File: src/rtl/struct_record_serializer_if.sv
// Record-in / word-out handshake bundle for struct_record_serializer.
//   slave  : serializer view (takes records, drives output words)
//   master : environment view (offers records, consumes output words)
// Record side : i_valid, o_ready, i_a, i_aa, i_aaa, i_kind, i_order, o_drop
// Word side   : o_valid, i_ready, o_data, o_last
interface struct_record_serializer_if;
  logic        i_valid;
  logic        o_ready;
  logic [9:0]  i_a;
  logic [9:0]  i_aa;
  logic [31:0] i_aaa;
  logic [1:0]  i_kind;
  logic        i_order;
  logic        o_valid;
  logic        i_ready;
  logic [15:0] o_data;
  logic        o_last;
  logic        o_drop;

  modport slave (
    input  i_valid, i_a, i_aa, i_aaa, i_kind, i_order, i_ready,
    output o_ready, o_valid, o_data, o_last, o_drop
  );

  modport master (
    output i_valid, i_a, i_aa, i_aaa, i_kind, i_order, i_ready,
    input  o_ready, o_valid, o_data, o_last, o_drop
  );
endinterface

File: src/rtl/struct_record_serializer.sv
// Serializes one (a, aa, aaa, kind) record per handshake into a framed
// stream of 16-bit words: header, then 1/2/4 payload words by kind.
// Ports:
//   i_clk : clock, rising edge
//   i_rst : asynchronous active-high reset
//   bus   : struct_record_serializer_if.slave (record in, words out)
// Parameter SEQ_WIDTH (1..12): width of the per-frame sequence counter.
module struct_record_serializer #(
  parameter int unsigned SEQ_WIDTH = 12
) (
  input  logic                      i_clk,
  input  logic                      i_rst,
  struct_record_serializer_if.slave bus
);

  localparam int unsigned DATA_W = 16;
  localparam int unsigned HDR_SEQ_W = 12;
  localparam logic [1:0] KIND_NONE = 2'd0;
  localparam logic [1:0] KIND_X    = 2'd1;
  localparam logic [1:0] KIND_Y    = 2'd2;

  typedef enum logic [2:0] {IDLE, HDR, WA, WAA, WAAA0, WAAA1} state_t;

  state_t               state, state_nxt;
  logic [SEQ_WIDTH-1:0] seq, seq_nxt;
  logic [9:0]           a_q, aa_q;
  logic [31:0]          aaa_q;
  logic [1:0]           kind_q;
  logic                 order_q;
  logic                 load;
  logic                 done;
  logic                 advance;
  logic                 valid_nxt, last_nxt, ready_nxt, drop_nxt;
  logic [DATA_W-1:0]    data_nxt;

  // State, counter, captured record and registered outputs.
  always_ff @(posedge i_clk or posedge i_rst) begin
    if (i_rst) begin
      state       <= IDLE;
      seq         <= '0;
      a_q         <= '0;
      aa_q        <= '0;
      aaa_q       <= '0;
      kind_q      <= '0;
      order_q     <= 1'b0;
      bus.o_valid <= 1'b0;
      bus.o_data  <= '0;
      bus.o_last  <= 1'b0;
      bus.o_drop  <= 1'b0;
      bus.o_ready <= 1'b1;
    end else begin
      state       <= state_nxt;
      seq         <= seq_nxt;
      bus.o_valid <= valid_nxt;
      bus.o_data  <= data_nxt;
      bus.o_last  <= last_nxt;
      bus.o_drop  <= drop_nxt;
      bus.o_ready <= ready_nxt;
      if (load) begin
        a_q     <= bus.i_a;
        aa_q    <= bus.i_aa;
        aaa_q   <= bus.i_aaa;
        kind_q  <= bus.i_kind;
        order_q <= bus.i_order;
      end
    end
  end

  // Next state and next output word; each word is computed one step ahead
  // so it appears on the bus right after the handshake that advances to it.
  always_comb begin
    state_nxt = state;
    seq_nxt   = seq;
    valid_nxt = bus.o_valid;
    data_nxt  = bus.o_data;
    last_nxt  = bus.o_last;
    ready_nxt = bus.o_ready;
    drop_nxt  = 1'b0;
    load      = 1'b0;
    done      = 1'b0;
    advance   = bus.o_valid && bus.i_ready;

    unique case (state)
      IDLE: begin
        if (bus.i_valid && bus.o_ready) begin
          load = 1'b1;
          if (bus.i_kind == KIND_NONE) begin
            drop_nxt = 1'b1;
          end else begin
            state_nxt = HDR;
            valid_nxt = 1'b1;
            data_nxt  = {bus.i_kind, 2'b00, HDR_SEQ_W'(seq)};
            last_nxt  = 1'b0;
            ready_nxt = 1'b0;
          end
        end
      end
      HDR: begin
        if (advance) begin
          state_nxt = WA;
          data_nxt  = DATA_W'(a_q);
          last_nxt  = (kind_q == KIND_X);
        end
      end
      WA: begin
        if (advance) begin
          if (kind_q == KIND_X) begin
            done = 1'b1;
          end else begin
            state_nxt = WAA;
            data_nxt  = DATA_W'(aa_q);
            last_nxt  = (kind_q == KIND_Y);
          end
        end
      end
      WAA: begin
        if (advance) begin
          if (kind_q == KIND_Y) begin
            done = 1'b1;
          end else begin
            state_nxt = WAAA0;
            data_nxt  = order_q ? aaa_q[31:16] : aaa_q[15:0];
            last_nxt  = 1'b0;
          end
        end
      end
      WAAA0: begin
        if (advance) begin
          state_nxt = WAAA1;
          data_nxt  = order_q ? aaa_q[15:0] : aaa_q[31:16];
          last_nxt  = 1'b1;
        end
      end
      WAAA1: begin
        if (advance) done = 1'b1;
      end
      default: state_nxt = IDLE;
    endcase

    // Final-word handshake: close the frame and bump the sequence number.
    if (done) begin
      state_nxt = IDLE;
      valid_nxt = 1'b0;
      data_nxt  = '0;
      last_nxt  = 1'b0;
      ready_nxt = 1'b1;
      seq_nxt   = seq + SEQ_WIDTH'(1);
    end
  end

endmodule

File: src/flat_wrapper.sv
// flat-port wrapper written by rule: the top's interface ports become plain ports
module struct_record_serializer_flat 
#(
  parameter int unsigned SEQ_WIDTH = 12
)
  (i_clk, i_rst, bus_i_valid, bus_i_a, bus_i_aa, bus_i_aaa, bus_i_kind, bus_i_order, bus_i_ready, bus_o_ready, bus_o_valid, bus_o_data, bus_o_last, bus_o_drop);
  struct_record_serializer_if bus_i ();
  input  logic i_clk;
  input  logic i_rst;
  input wire logic [$bits(bus_i.i_valid)-1:0] bus_i_valid;
  input wire logic [$bits(bus_i.i_a)-1:0] bus_i_a;
  input wire logic [$bits(bus_i.i_aa)-1:0] bus_i_aa;
  input wire logic [$bits(bus_i.i_aaa)-1:0] bus_i_aaa;
  input wire logic [$bits(bus_i.i_kind)-1:0] bus_i_kind;
  input wire logic [$bits(bus_i.i_order)-1:0] bus_i_order;
  input wire logic [$bits(bus_i.i_ready)-1:0] bus_i_ready;
  output wire logic [$bits(bus_i.o_ready)-1:0] bus_o_ready;
  output wire logic [$bits(bus_i.o_valid)-1:0] bus_o_valid;
  output wire logic [$bits(bus_i.o_data)-1:0] bus_o_data;
  output wire logic [$bits(bus_i.o_last)-1:0] bus_o_last;
  output wire logic [$bits(bus_i.o_drop)-1:0] bus_o_drop;
  assign bus_i.i_valid = bus_i_valid;
  assign bus_i.i_a = bus_i_a;
  assign bus_i.i_aa = bus_i_aa;
  assign bus_i.i_aaa = bus_i_aaa;
  assign bus_i.i_kind = bus_i_kind;
  assign bus_i.i_order = bus_i_order;
  assign bus_i.i_ready = bus_i_ready;
  assign bus_o_ready = bus_i.o_ready;
  assign bus_o_valid = bus_i.o_valid;
  assign bus_o_data = bus_i.o_data;
  assign bus_o_last = bus_i.o_last;
  assign bus_o_drop = bus_i.o_drop;
  struct_record_serializer #(.SEQ_WIDTH(SEQ_WIDTH)) u_core (.i_clk(i_clk), .i_rst(i_rst), .bus(bus_i));
endmodule
File: config.mk
export PLATFORM = asap7
export DESIGN_NAME = struct_record_serializer_flat
export DESIGN_NICKNAME = d
export VERILOG_FILES = /design/src/rtl/struct_record_serializer_if.sv /design/src/rtl/struct_record_serializer.sv /design/src/flat_wrapper.sv
export SDC_FILE = /design/constraint.sdc
export NUM_CORES = 1
export LEC_CHECK = 0
export BUFFER_PORTS_ARGS = -buffer_cell BUFx4_ASAP7_75t_R
export CAP_MARGIN = 20
export CORE_UTILIZATION = 55
export CORNER = TC
export CTS_CLUSTER_DIAMETER = 15
export DETAILED_ROUTE_END_ITERATION = 10
export PLACE_DENSITY = 0.79
export REMOVE_ABC_BUFFERS = 1
export SLEW_MARGIN = 15
export SYNTH_ARGS = -nofsm -noshare
export SYNTH_HDL_FRONTEND = slang
export SYNTH_SLANG_ARGS = --single-unit
File: constraint.sdc
# times in ps, capacitances in fF
create_clock -name i_clk -period 363 [get_ports i_clk]
set_input_delay 0 -clock i_clk [delete_from_list [all_inputs] [get_ports i_clk]]
set_output_delay 0 -clock i_clk [all_outputs]
set_load 5 [all_outputs]
==> flow_metrics.py, run 1 <==
metrics = {
    "timing": {
        "layout_min_cycle_time_ps": 340.7,
        "setup_ws_ps": 22.27,
        "worst_pin_slew_ps": 145.1,
        "hold_viol": 0,
        "fmax_ghz": 2.935,
        "slew_headroom_pct": 54.66,
        "hold_ws_ps": 1.997,
        "final-setup-viol-count": 0,
        "post-route-period-util_pct": 93.87,
        "fin_setup_tns_ps": 0,
        "rsz0062_at_grt": "false",
        "worst_clock_skew_ps": 4.417,
        "drv_slew": 0,
    },
    "cts": {
        "cts_made_buffers": 9,
        "clk_path_buf_depth": 2,
        "cts_tree": "done",
        "post-cts-setup-buffers": 0,
        "cts_root_buf": "BUFx4",
        "clock_latency_ps": 66,
        "clk_pin_slew_worst_paths_ps": 25,
        "cts_max_level": 3,
        "clock-sinks": 90,
    },
    "placement": {
        "dp.cells": 671,
        "detailed_place.area_um2": 81.09,
        "post-dp-hpwl_um": 963.4,
        "place_ws_ps": 36.48,
        "port-buffer-count": 78,
        "place_congestion": 0.5635,
    },
    "hold_path": {
        "holdCritPathClass": "input port to async pin",
    },
    "worst_setup_path": {
        "critical_path.endpoint": "u_core.aaa_q[21]",
        "startpoint_type": "flip-flop",
        "cp.buffers_inverters": 2,
        "worst-endpoint-required_ps": 412,
        "critPathCaptureType": "flip-flop",
        "r2r_cells": 6,
        "crit_cells": 6,
        "cp_top_family": "simple AND/OR/NAND/NOR gates",
        "rr_startpoint": "u_core.state[1]",
        "slowest_delay_ps": 96,
        "worstSetupStartpoint": "u_core.state[1]",
        "crit_arrival_ps": 390,
        "criticalPathCategory": "flip-flop to flip-flop",
        "r2r-end": "u_core.aaa_q[21]",
        "r2r_setup_slack_ps": 22,
        "crit_path_max_fanout": 37,
        "crit_slowest_cell": "DFFASRHQNx1",
        "path_cells": "NAND2x2 -> OR4x1 -> BUFx6f -> NAND2x1 -> OA21x2 -> BUFx2",
    },
    "route": {
        "m2_length_um": 512,
        "wl_per_cell_um": 1.773,
        "firstDrtPassIters": 4,
        "wl_m4_um": 161,
        "drcViolationCount": 0,
        "drt_iter0_markers": 177,
        "dr_total_vias": 5486,
        "ant_nets": 0,
        "wl_m3_um": 796,
        "viasPerCell": 6.424,
        "drt-total-wl_um": 1514,
    },
    "final_layout": {
        "num_antenna_cells": 0,
        "finalNetCount": 830,
        "areaGrowthSynthToFinish_pct": 39.88,
        "stdcell_area_um2": 95.02,
        "utilization_pct": 79.48,
        "instances_no_fill": 854,
        "final_common_cell": "BUFx2",
        "drive_gt1_share_pct": 50.65,
        "final_cell_mix": "169 x BUFx2, 90 x DFFASRHQNx1, 90 x TIEHIx1, 87 x BUFx4, 62 x OA21x2",
    },
    "global_route": {
        "grt_usage_pct": 10.58,
        "gr-total-overflow": 0,
        "grt_pass1_wl_um": 2415,
        "grt_start_max_net_pins": 47,
        "grt_pass1_vias": 5101,
    },
    "power": {
        "combPwrFrac_pct": 56.7,
        "p_int_mw": 1.154,
        "power_frac_seq_pct": 34.2,
        "clockPowerShare_pct": 9.1,
        "power_density_mw_per_mm2": 19700,
        "p_leak_nw": 69.49,
        "sw_frac_of_total_pct": 38.37,
        "finalPower_mw": 1.872,
        "ir_drop_mv": 12.88,
        "switchingPower_mw": 0.7181,
    },
    "floorplanning": {
        "ios": 79,
        "fp-row-count": 40,
        "die_y_um": 13.11,
        "start_util_pct": 56.82,
        "dieArea_um2": 172.0,
        "fp.dieW_um": 13.11,
        "core_area_um2": 119.6,
    },
    "synth": {
        "yosys_most_used_dff": "DFFASRHQNx1",
        "syn_area_um2": 67.93,
        "synth_seq_area_share_pct": 50.23,
        "yosysWarnings": 1,
        "syn_inst": 436,
        "synth_seq_cells": 90,
        "postSynthAreaPerCell_um2": 0.1558,
        "yosys.cell_types.count": 36,
        "ys_async_sr_fraction_pct": 100.0,
    },
    "flow_run": {
        "max-cap-violations": 0,
    },
    "run_status": {
        "status": "finished clean",
    },
}
worst min path at each step:
stage | start | end | slack [ps] | depth (start not counted)
3_5_place_dp | bus_i_aaa[4] | u_core.aaa_q[4] | 35 | 2
3_3_place_gp | bus_i_aaa[18] | u_core.aaa_q[18] | 35 | 2
2_1_floorplan | bus_i_kind[1] | u_core.kind_q[1] | 11 | 1
5_1_grt | bus_i_ready | u_core.state[1] | 0.4 | 4
6_report | i_rst | u_core.aaa_q[29] | 2 | 4
4_1_cts | bus_i_aaa[11] | u_core.aaa_q[11] | -40 | 2
registers in the layout, summed over array words and instances, names as in the netlist:
signal,count
u_core.bus.o_ready,1
u_core.bus.o_valid,1
u_core.kind_q,2
u_core.order_q,1
u_core.a_q,10
u_core.aa_q,10
u_core.state,3
u_core.bus.o_drop,1
u_core.aaa_q,32
u_core.seq,12
u_core.bus.o_data,16
u_core.bus.o_last,1
synth_stat cells (all sizes together), types with 10 or more instances:
master | count | area share, %
DFFASRHQN | 90 | 50
OA21 | 62 | 9.3
NAND2 | 57 | 7.4
INV | 30 | 2.1
AO21 | 29 | 3.7
BUF | 29 | 4.0
OR3 | 29 | 3.7
AND4 | 16 | 2.4
OAI22 | 16 | 3.4
OR4 | 12 | 1.8
OR2 | 11 | 1.4
XOR2 | 10 | 2.4
layer usage:
| layer | up-vias | share of wire [%] | GRT usage, % |
|---|---|---|---|
| M7 | - | 0 | 0 |
| M4 | 47 | 11 | 3.390 |
| M6 | 0 | 0 | 0 |
| M3 | 382 | 53 | 21.77 |
| M1 | 2099 | - | - |
| M5 | 2 | 2.9 | 3.262 |
| M2 | 2956 | 34 | 23.51 |
worst reg2reg max path, stage delays in order, from the launching register on:
cell         delay (ps)
DFFASRHQNx1          96
NAND2x2              38
OR4x1                66
BUFx6f               39
NAND2x1              44
OA21x2               24
BUFx2                18
power by group through the flow:
stage               clock network, mW  registers [mW]  logic (mW)
floorplan                           0           0.643       0.742
global placement                    0           0.646       0.906
detailed placement                  0           0.646       0.920
CTS                             0.172           0.638        1.03
global route                    0.181           0.648        1.10
finish                          0.170           0.640        1.06
repair_timing:
action,CTS,global route
resized for setup,0,0
endpoints found under the hold margin,104,58
hold buffers,138,31
cell type report:
| type | instances | area (um^2) |
|---|---|---|
| Tie cell | 90 | 3.937 |
| Clock buffer | 11 | 1.327 |
| Sequential cell | 90 | 34.12 |
| Fill cell | 558 | 24.54 |
| Clock inverter | 3 | 0.2770 |
| Timing Repair Buffer | 264 | 21.94 |
| Tap cell | 80 | 2.333 |
| Multi-Input combinational cell | 286 | 29.66 |
| Inverter | 30 | 1.429 |
cells by family (layout without fill, tap and decap cells):
family | after synthesis | after routing | synth area share [%]
xor+xnor | 11 | 11 | 2.619
buf+inv | 59 | 308 | 6.053
simple gates | 149 | 149 | 20.65
other cells | 1 | 90 | 0.06439
compound gates | 126 | 126 | 20.39
flops | 90 | 90 | 50.23
Note: power is estimated with default switching activity, not from simulation.
==> inputs of run 2 (changes only) <==
--- a/config.mk
+++ b/config.mk
@@ -9,6 +9,7 @@
 export CAP_MARGIN = 20
 export CORE_UTILIZATION = 55
 export CORNER = TC
+export CTS_BUF_LIST = BUFx4_ASAP7_75t_R BUFx8_ASAP7_75t_R BUFx16f_ASAP7_75t_R
 export CTS_CLUSTER_DIAMETER = 15
 export DETAILED_ROUTE_END_ITERATION = 10
 export PLACE_DENSITY = 0.79
==> run 2 against run 1 <==
Against the previous run:
- maximum frequency grew 1.2%
- via count grew 0.67%
- wire length fell by 0.20%
- utilization down 0.18 points
- final cell count rose by 0.12%
- critical path type unchanged
- largest cell class unchanged
==> flow_metrics.py, run 2 (same netlist as run 1, synthesis figures left out) <==
metrics = {
    "route": {
        "viasPerCell": 6.460,
        "dr_total_vias": 5523,
        "firstDrtPassIters": 4,
        "drcViolationCount": 0,
        "m2_length_um": 517,
        "wl_m4_um": 160,
        "wl_m3_um": 792,
        "drt_iter0_markers": 175,
        "ant_nets": 0,
        "drt-total-wl_um": 1511,
        "wl_per_cell_um": 1.767,
    },
    "final_layout": {
        "num_antenna_cells": 0,
        "reg_top3": "u_core.aaa_q: 32 flops, u_core.bus.o_data: 16 flops, u_core.seq: 12 flops",
        "instances_no_fill": 855,
        "drive_gt1_share_pct": 50.71,
        "n_fill_cell": 553,
        "top_register": "u_core.aaa_q",
        "stdcell_area_um2": 94.80,
        "final_common_cell": "BUFx2",
        "largest_reg_flops": 32,
        "final_cell_mix": "170 x BUFx2, 90 x DFFASRHQNx1, 90 x TIEHIx1, 87 x BUFx4, 62 x OA21x2",
        "finalNetCount": 831,
        "utilization_pct": 79.29,
        "areaGrowthSynthToFinish_pct": 39.56,
    },
    "power": {
        "finalPower_mw": 1.849,
        "switchingPower_mw": 0.7171,
        "combPwrFrac_pct": 57.3,
        "clockPowerShare_pct": 8.1,
        "p_int_mw": 1.132,
        "ir_drop_mv": 12.77,
        "sw_frac_of_total_pct": 38.78,
        "p_leak_nw": 69.05,
        "power_density_mw_per_mm2": 19510,
        "power_frac_seq_pct": 34.6,
    },
    "timing": {
        "fin_setup_tns_ps": 0,
        "fmax_ghz": 2.969,
        "worst_pin_slew_ps": 145.3,
        "hold_viol": 0,
        "hold_ws_ps": 1.138,
        "layout_min_cycle_time_ps": 336.8,
        "drv_slew": 0,
        "setup_ws_ps": 26.22,
        "post-route-period-util_pct": 92.78,
        "worst_clock_skew_ps": 4.223,
        "rsz0062_at_grt": "false",
        "final-setup-viol-count": 0,
        "slew_headroom_pct": 54.59,
    },
    "floorplanning": {
        "ios": 79,
        "start_util_pct": 56.82,
        "fp-row-count": 40,
        "core_area_um2": 119.6,
        "die_y_um": 13.11,
        "dieArea_um2": 172.0,
        "fp.dieW_um": 13.11,
    },
    "cts": {
        "cts_root_buf": "BUFx4",
        "cts_hold_buf": 138,
        "clk_pin_slew_worst_paths_ps": 25,
        "cts_resized": 0,
        "post-cts-setup-buffers": 0,
        "clk_path_buf_depth": 2,
        "cts_tree": "done",
        "clock-sinks": 90,
        "cts_made_buffers": 9,
        "clock_latency_ps": 66,
        "cts_max_level": 3,
    },
    "worst_setup_path": {
        "path_cells": "NAND2x2 -> OR4x1 -> BUFx6f -> NAND2x1 -> OA21x2 -> BUFx2",
        "cp.buffers_inverters": 2,
        "worst-endpoint-required_ps": 412,
        "crit_slowest_cell": "DFFASRHQNx1",
        "crit_arrival_ps": 386,
        "crit_path_max_fanout": 37,
        "startpoint_type": "flip-flop",
        "slowest_delay_ps": 96,
        "critPathCaptureType": "flip-flop",
        "cp_top_family": "simple AND/OR/NAND/NOR gates",
        "criticalPathCategory": "flip-flop to flip-flop",
    },
    "placement": {
        "detailed_place.area_um2": 81.09,
        "dp.cells": 671,
        "port-buffer-count": 78,
        "place_ws_ps": 36.48,
        "place_congestion": 0.5635,
        "post-dp-hpwl_um": 963.4,
    },
    "global_route": {
        "grt_start_max_net_pins": 47,
        "grt_usage_pct": 10.65,
        "gr-total-overflow": 0,
        "grt_pass1_wl_um": 2427,
        "grt_pass1_vias": 5104,
    },
    "hold_path": {
        "holdCritPathClass": "input port to async pin",
    },
    "run_status": {
        "status": "finished clean",
    },
    "flow_run": {
        "max-cap-violations": 0,
    },
}
==> run 2: cell types whose count changed in the layout (fill, tap and decap cells not counted), sizes merged <==
cell / previous run / this run
BUF: 275 / 274
INV: 33 / 35
==> run 2: power groups by stage <==
stage	sequential (mW)	clock [mW]	combinational, mW
final	0.641	0.149	1.06
after CTS	0.638	0.150	1.03
after global placement	0.646	0	0.906
after floorplan	0.643	0	0.742
after global routing	0.648	0.160	1.10
after detailed placement	0.646	0	0.920
==> run 2: layout make-up <==
class / instances / area, um^2 / area share (%)
Multi-Input combinational cell: 286 / 29.66 / 31.28
Tap cell: 80 / 2.333 / 2.461
Timing Repair Buffer: 265 / 22.02 / 23.22
Sequential cell: 90 / 34.12 / 35.99
Inverter: 30 / 1.429 / 1.507
Tie cell: 90 / 3.937 / 4.153
Clock buffer: 9 / 0.9185 / 0.9689
Clock inverter: 5 / 0.3937 / 0.4153
==> run 2: final timing paths <==
kind	startpoint	to	slack, ps	cells past startpoint
min reg2reg	u_core.bus.o_data[14]	u_core.bus.o_data[14]	57	1
max reg2reg	u_core.state[1]	u_core.aaa_q[21]	26	6
min in group i_clk	bus_i_kind[0]	u_core.bus.o_drop	4	5
max in group asynchronous	i_rst	u_core.aa_q[2]	246	5
max	u_core.state[1]	u_core.aaa_q[21]	26	6
min	i_rst	u_core.aaa_q[29]	1	4
==> run 2: routing by layer <==
| metal | part of all wire [%] | global-route usage, % |
|---|---|---|
| M5 | 2.7 | 2.982 |
| M7 | 0 | 0 |
| M6 | 0 | 0 |
| M3 | 52 | 21.94 |
| M4 | 11 | 3.684 |
| M2 | 34 | 23.64 |
==> run 2: worst reg2reg max path, stage by stage (launching register included) <==
cell         delay (ps)
DFFASRHQNx1          96
NAND2x2              38
OR4x1                66
BUFx6f               42
NAND2x1              37
OA21x2               24
BUFx2                18
==> inputs of run 3 (changes only) <==
--- a/config.mk
+++ b/config.mk
@@ -7,12 +7,12 @@
 export LEC_CHECK = 0
 export BUFFER_PORTS_ARGS = -buffer_cell BUFx4_ASAP7_75t_R
 export CAP_MARGIN = 20
-export CORE_UTILIZATION = 55
+export CORE_UTILIZATION = 45
 export CORNER = TC
 export CTS_BUF_LIST = BUFx4_ASAP7_75t_R BUFx8_ASAP7_75t_R BUFx16f_ASAP7_75t_R
 export CTS_CLUSTER_DIAMETER = 15
 export DETAILED_ROUTE_END_ITERATION = 10
-export PLACE_DENSITY = 0.79
+export PLACE_DENSITY = 0.67
 export REMOVE_ABC_BUFFERS = 1
 export SLEW_MARGIN = 15
 export SYNTH_ARGS = -nofsm -noshare
==> constraint.sdc (replaced) <==
# times in ps, capacitances in fF
create_clock -name i_clk -period 387 [get_ports i_clk]
set_input_delay 0 -clock i_clk [delete_from_list [all_inputs] [get_ports i_clk]]
set_output_delay 0 -clock i_clk [all_outputs]
set_load 5 [all_outputs]
==> run 3 against run 2 <==
Against the previous run:
- critical path depth unchanged
- final cell count up 0.82%
- via count down 2.2%
- combinational power down 8%
- die area up 19%
- first-iteration DRC count down 23%
- utilization down 15 points
- clock-buffer cell count unchanged
- power down 6.2%
- largest cell class unchanged
==> flow_metrics.py, run 3 (same netlist as run 1, synthesis figures left out) <==
metrics = {
    "flow_run": {
        "max-cap-violations": 0,
    },
    "floorplanning": {
        "ios": 79,
        "fp-row-count": 45,
        "core_area_um2": 148.9,
        "fp.dieW_um": 14.29,
        "dieArea_um2": 204.1,
        "start_util_pct": 45.61,
        "die_y_um": 14.29,
    },
    "run_status": {
        "status": "finished clean",
    },
    "worst_setup_path": {
        "worst-endpoint-required_ps": 437,
        "criticalPathCategory": "flip-flop to flip-flop",
        "crit_arrival_ps": 429,
        "startpoint_type": "flip-flop",
        "critPathCaptureType": "flip-flop",
        "crit_path_max_fanout": 74,
    },
    "route": {
        "drt_iter0_markers": 134,
        "drt-total-wl_um": 1478,
        "viasPerCell": 6.266,
        "ant_nets": 0,
        "drcViolationCount": 0,
        "dr_total_vias": 5401,
        "wl_per_cell_um": 1.715,
        "firstDrtPassIters": 4,
    },
    "hold_path": {
        "holdCritPathClass": "input port to flip-flop",
    },
    "final_layout": {
        "largest_reg_flops": 32,
        "final_cell_mix": "170 x BUFx2, 90 x DFFASRHQNx1, 90 x TIEHIx1, 87 x BUFx4, 62 x OA21x2",
        "n_fill_cell": 749,
        "top_register": "u_core.aaa_q",
        "stdcell_area_um2": 95.06,
        "num_antenna_cells": 0,
        "final_common_cell": "BUFx2",
        "utilization_pct": 63.83,
        "finalNetCount": 826,
        "reg_top3": "u_core.aaa_q: 32 flops, u_core.bus.o_data: 16 flops, u_core.seq: 12 flops",
        "instances_no_fill": 862,
        "areaGrowthSynthToFinish_pct": 39.94,
        "drive_gt1_share_pct": 50.52,
    },
    "timing": {
        "fmax_ghz": 2.644,
        "hold_viol": 0,
        "fin_setup_tns_ps": 0,
        "slew_headroom_pct": 30.03,
        "post-route-period-util_pct": 97.73,
        "rsz0062_at_grt": "false",
        "layout_min_cycle_time_ps": 378.2,
        "drv_slew": 0,
        "worst_pin_slew_ps": 223.9,
        "final-setup-viol-count": 0,
        "worst_clock_skew_ps": 5.261,
        "setup_ws_ps": 8.778,
        "hold_ws_ps": 2.648,
    },
    "placement": {
        "place_congestion": 0.5596,
        "post-dp-hpwl_um": 956.6,
        "place_ws_ps": 61.99,
        "port-buffer-count": 78,
        "dp.cells": 676,
        "detailed_place.area_um2": 80.89,
    },
    "cts": {
        "post-cts-setup-buffers": 0,
        "cts_tree": "done",
        "cts_root_buf": "BUFx4",
        "clk_path_buf_depth": 2,
        "cts_hold_buf": 141,
        "clock-sinks": 90,
        "cts_resized": 0,
        "cts_made_buffers": 9,
        "clock_latency_ps": 67,
        "clk_pin_slew_worst_paths_ps": 28,
        "cts_max_level": 3,
    },
    "power": {
        "power_density_mw_per_mm2": 18260,
        "finalPower_mw": 1.735,
        "p_leak_nw": 68.36,
        "ir_drop_mv": 5.073,
    },
    "global_route": {
        "gr-total-overflow": 0,
        "grt_pass1_wl_um": 2408,
        "grt_pass1_vias": 5119,
        "grt_usage_pct": 8.987,
        "grt_start_max_net_pins": 75,
    },
}
==> run 3: layout make-up <==
class | instances | area (um^2) | share of cell area, %
tie | 90 | 3.937 | 4.141
clock buffer | 9 | 0.9185 | 0.9663
inverter | 30 | 1.429 | 1.503
clock inverter | 7 | 0.8602 | 0.9049
sequential | 90 | 34.12 | 35.89
timing repair buffer | 260 | 21.52 | 22.64
multi-input combinational | 286 | 29.66 | 31.20
tap | 90 | 2.624 | 2.761
==> run 3: worst max-delay path: stages (launching register included) <==
cell and delay, ps:
DFFASRHQNx1 99, NAND2x2 39, OR4x1 51, BUFx6f 35, NAND2x1 38, OA21x2 28, BUFx2 19
==> run 3: path summary, 6_finish.rpt <==
check,start,to,slack (ps),cells after the start
worst min-delay path,bus_i_kind[0],u_core.bus.o_drop,3,5
min in group asynchronous,i_rst,u_core.aa_q[1],4,4
worst max register to register,u_core.state[1],u_core.aaa_q[18],9,6
worst min register to register,u_core.bus.o_data[10],u_core.bus.o_data[10],56,1
max in group asynchronous,i_rst,u_core.aaa_q[23],287,5
worst max-delay path,u_core.state[1],u_core.aaa_q[18],9,6
==> run 3: power by group <==
part / total (mW) / switching [mW] / internal, mW / leakage (nW)
clock: 0.155 / 0.103 / 0.0521 / 1.84
combinational: 0.978 / 0.448 / 0.530 / 49.8
sequential: 0.602 / 0.124 / 0.478 / 16.7
total: 1.74 / 0.675 / 1.06 / 68.4
==> run 3: routing by layer <==
layer	global-route usage (%)	vias up	wire, um
M5	3.089	0	47
M7	0	-	0
M4	2.161	43	119
M6	0	0	0
M3	18.02	292	747
M2	20.68	2974	564
M1	-	2092	-
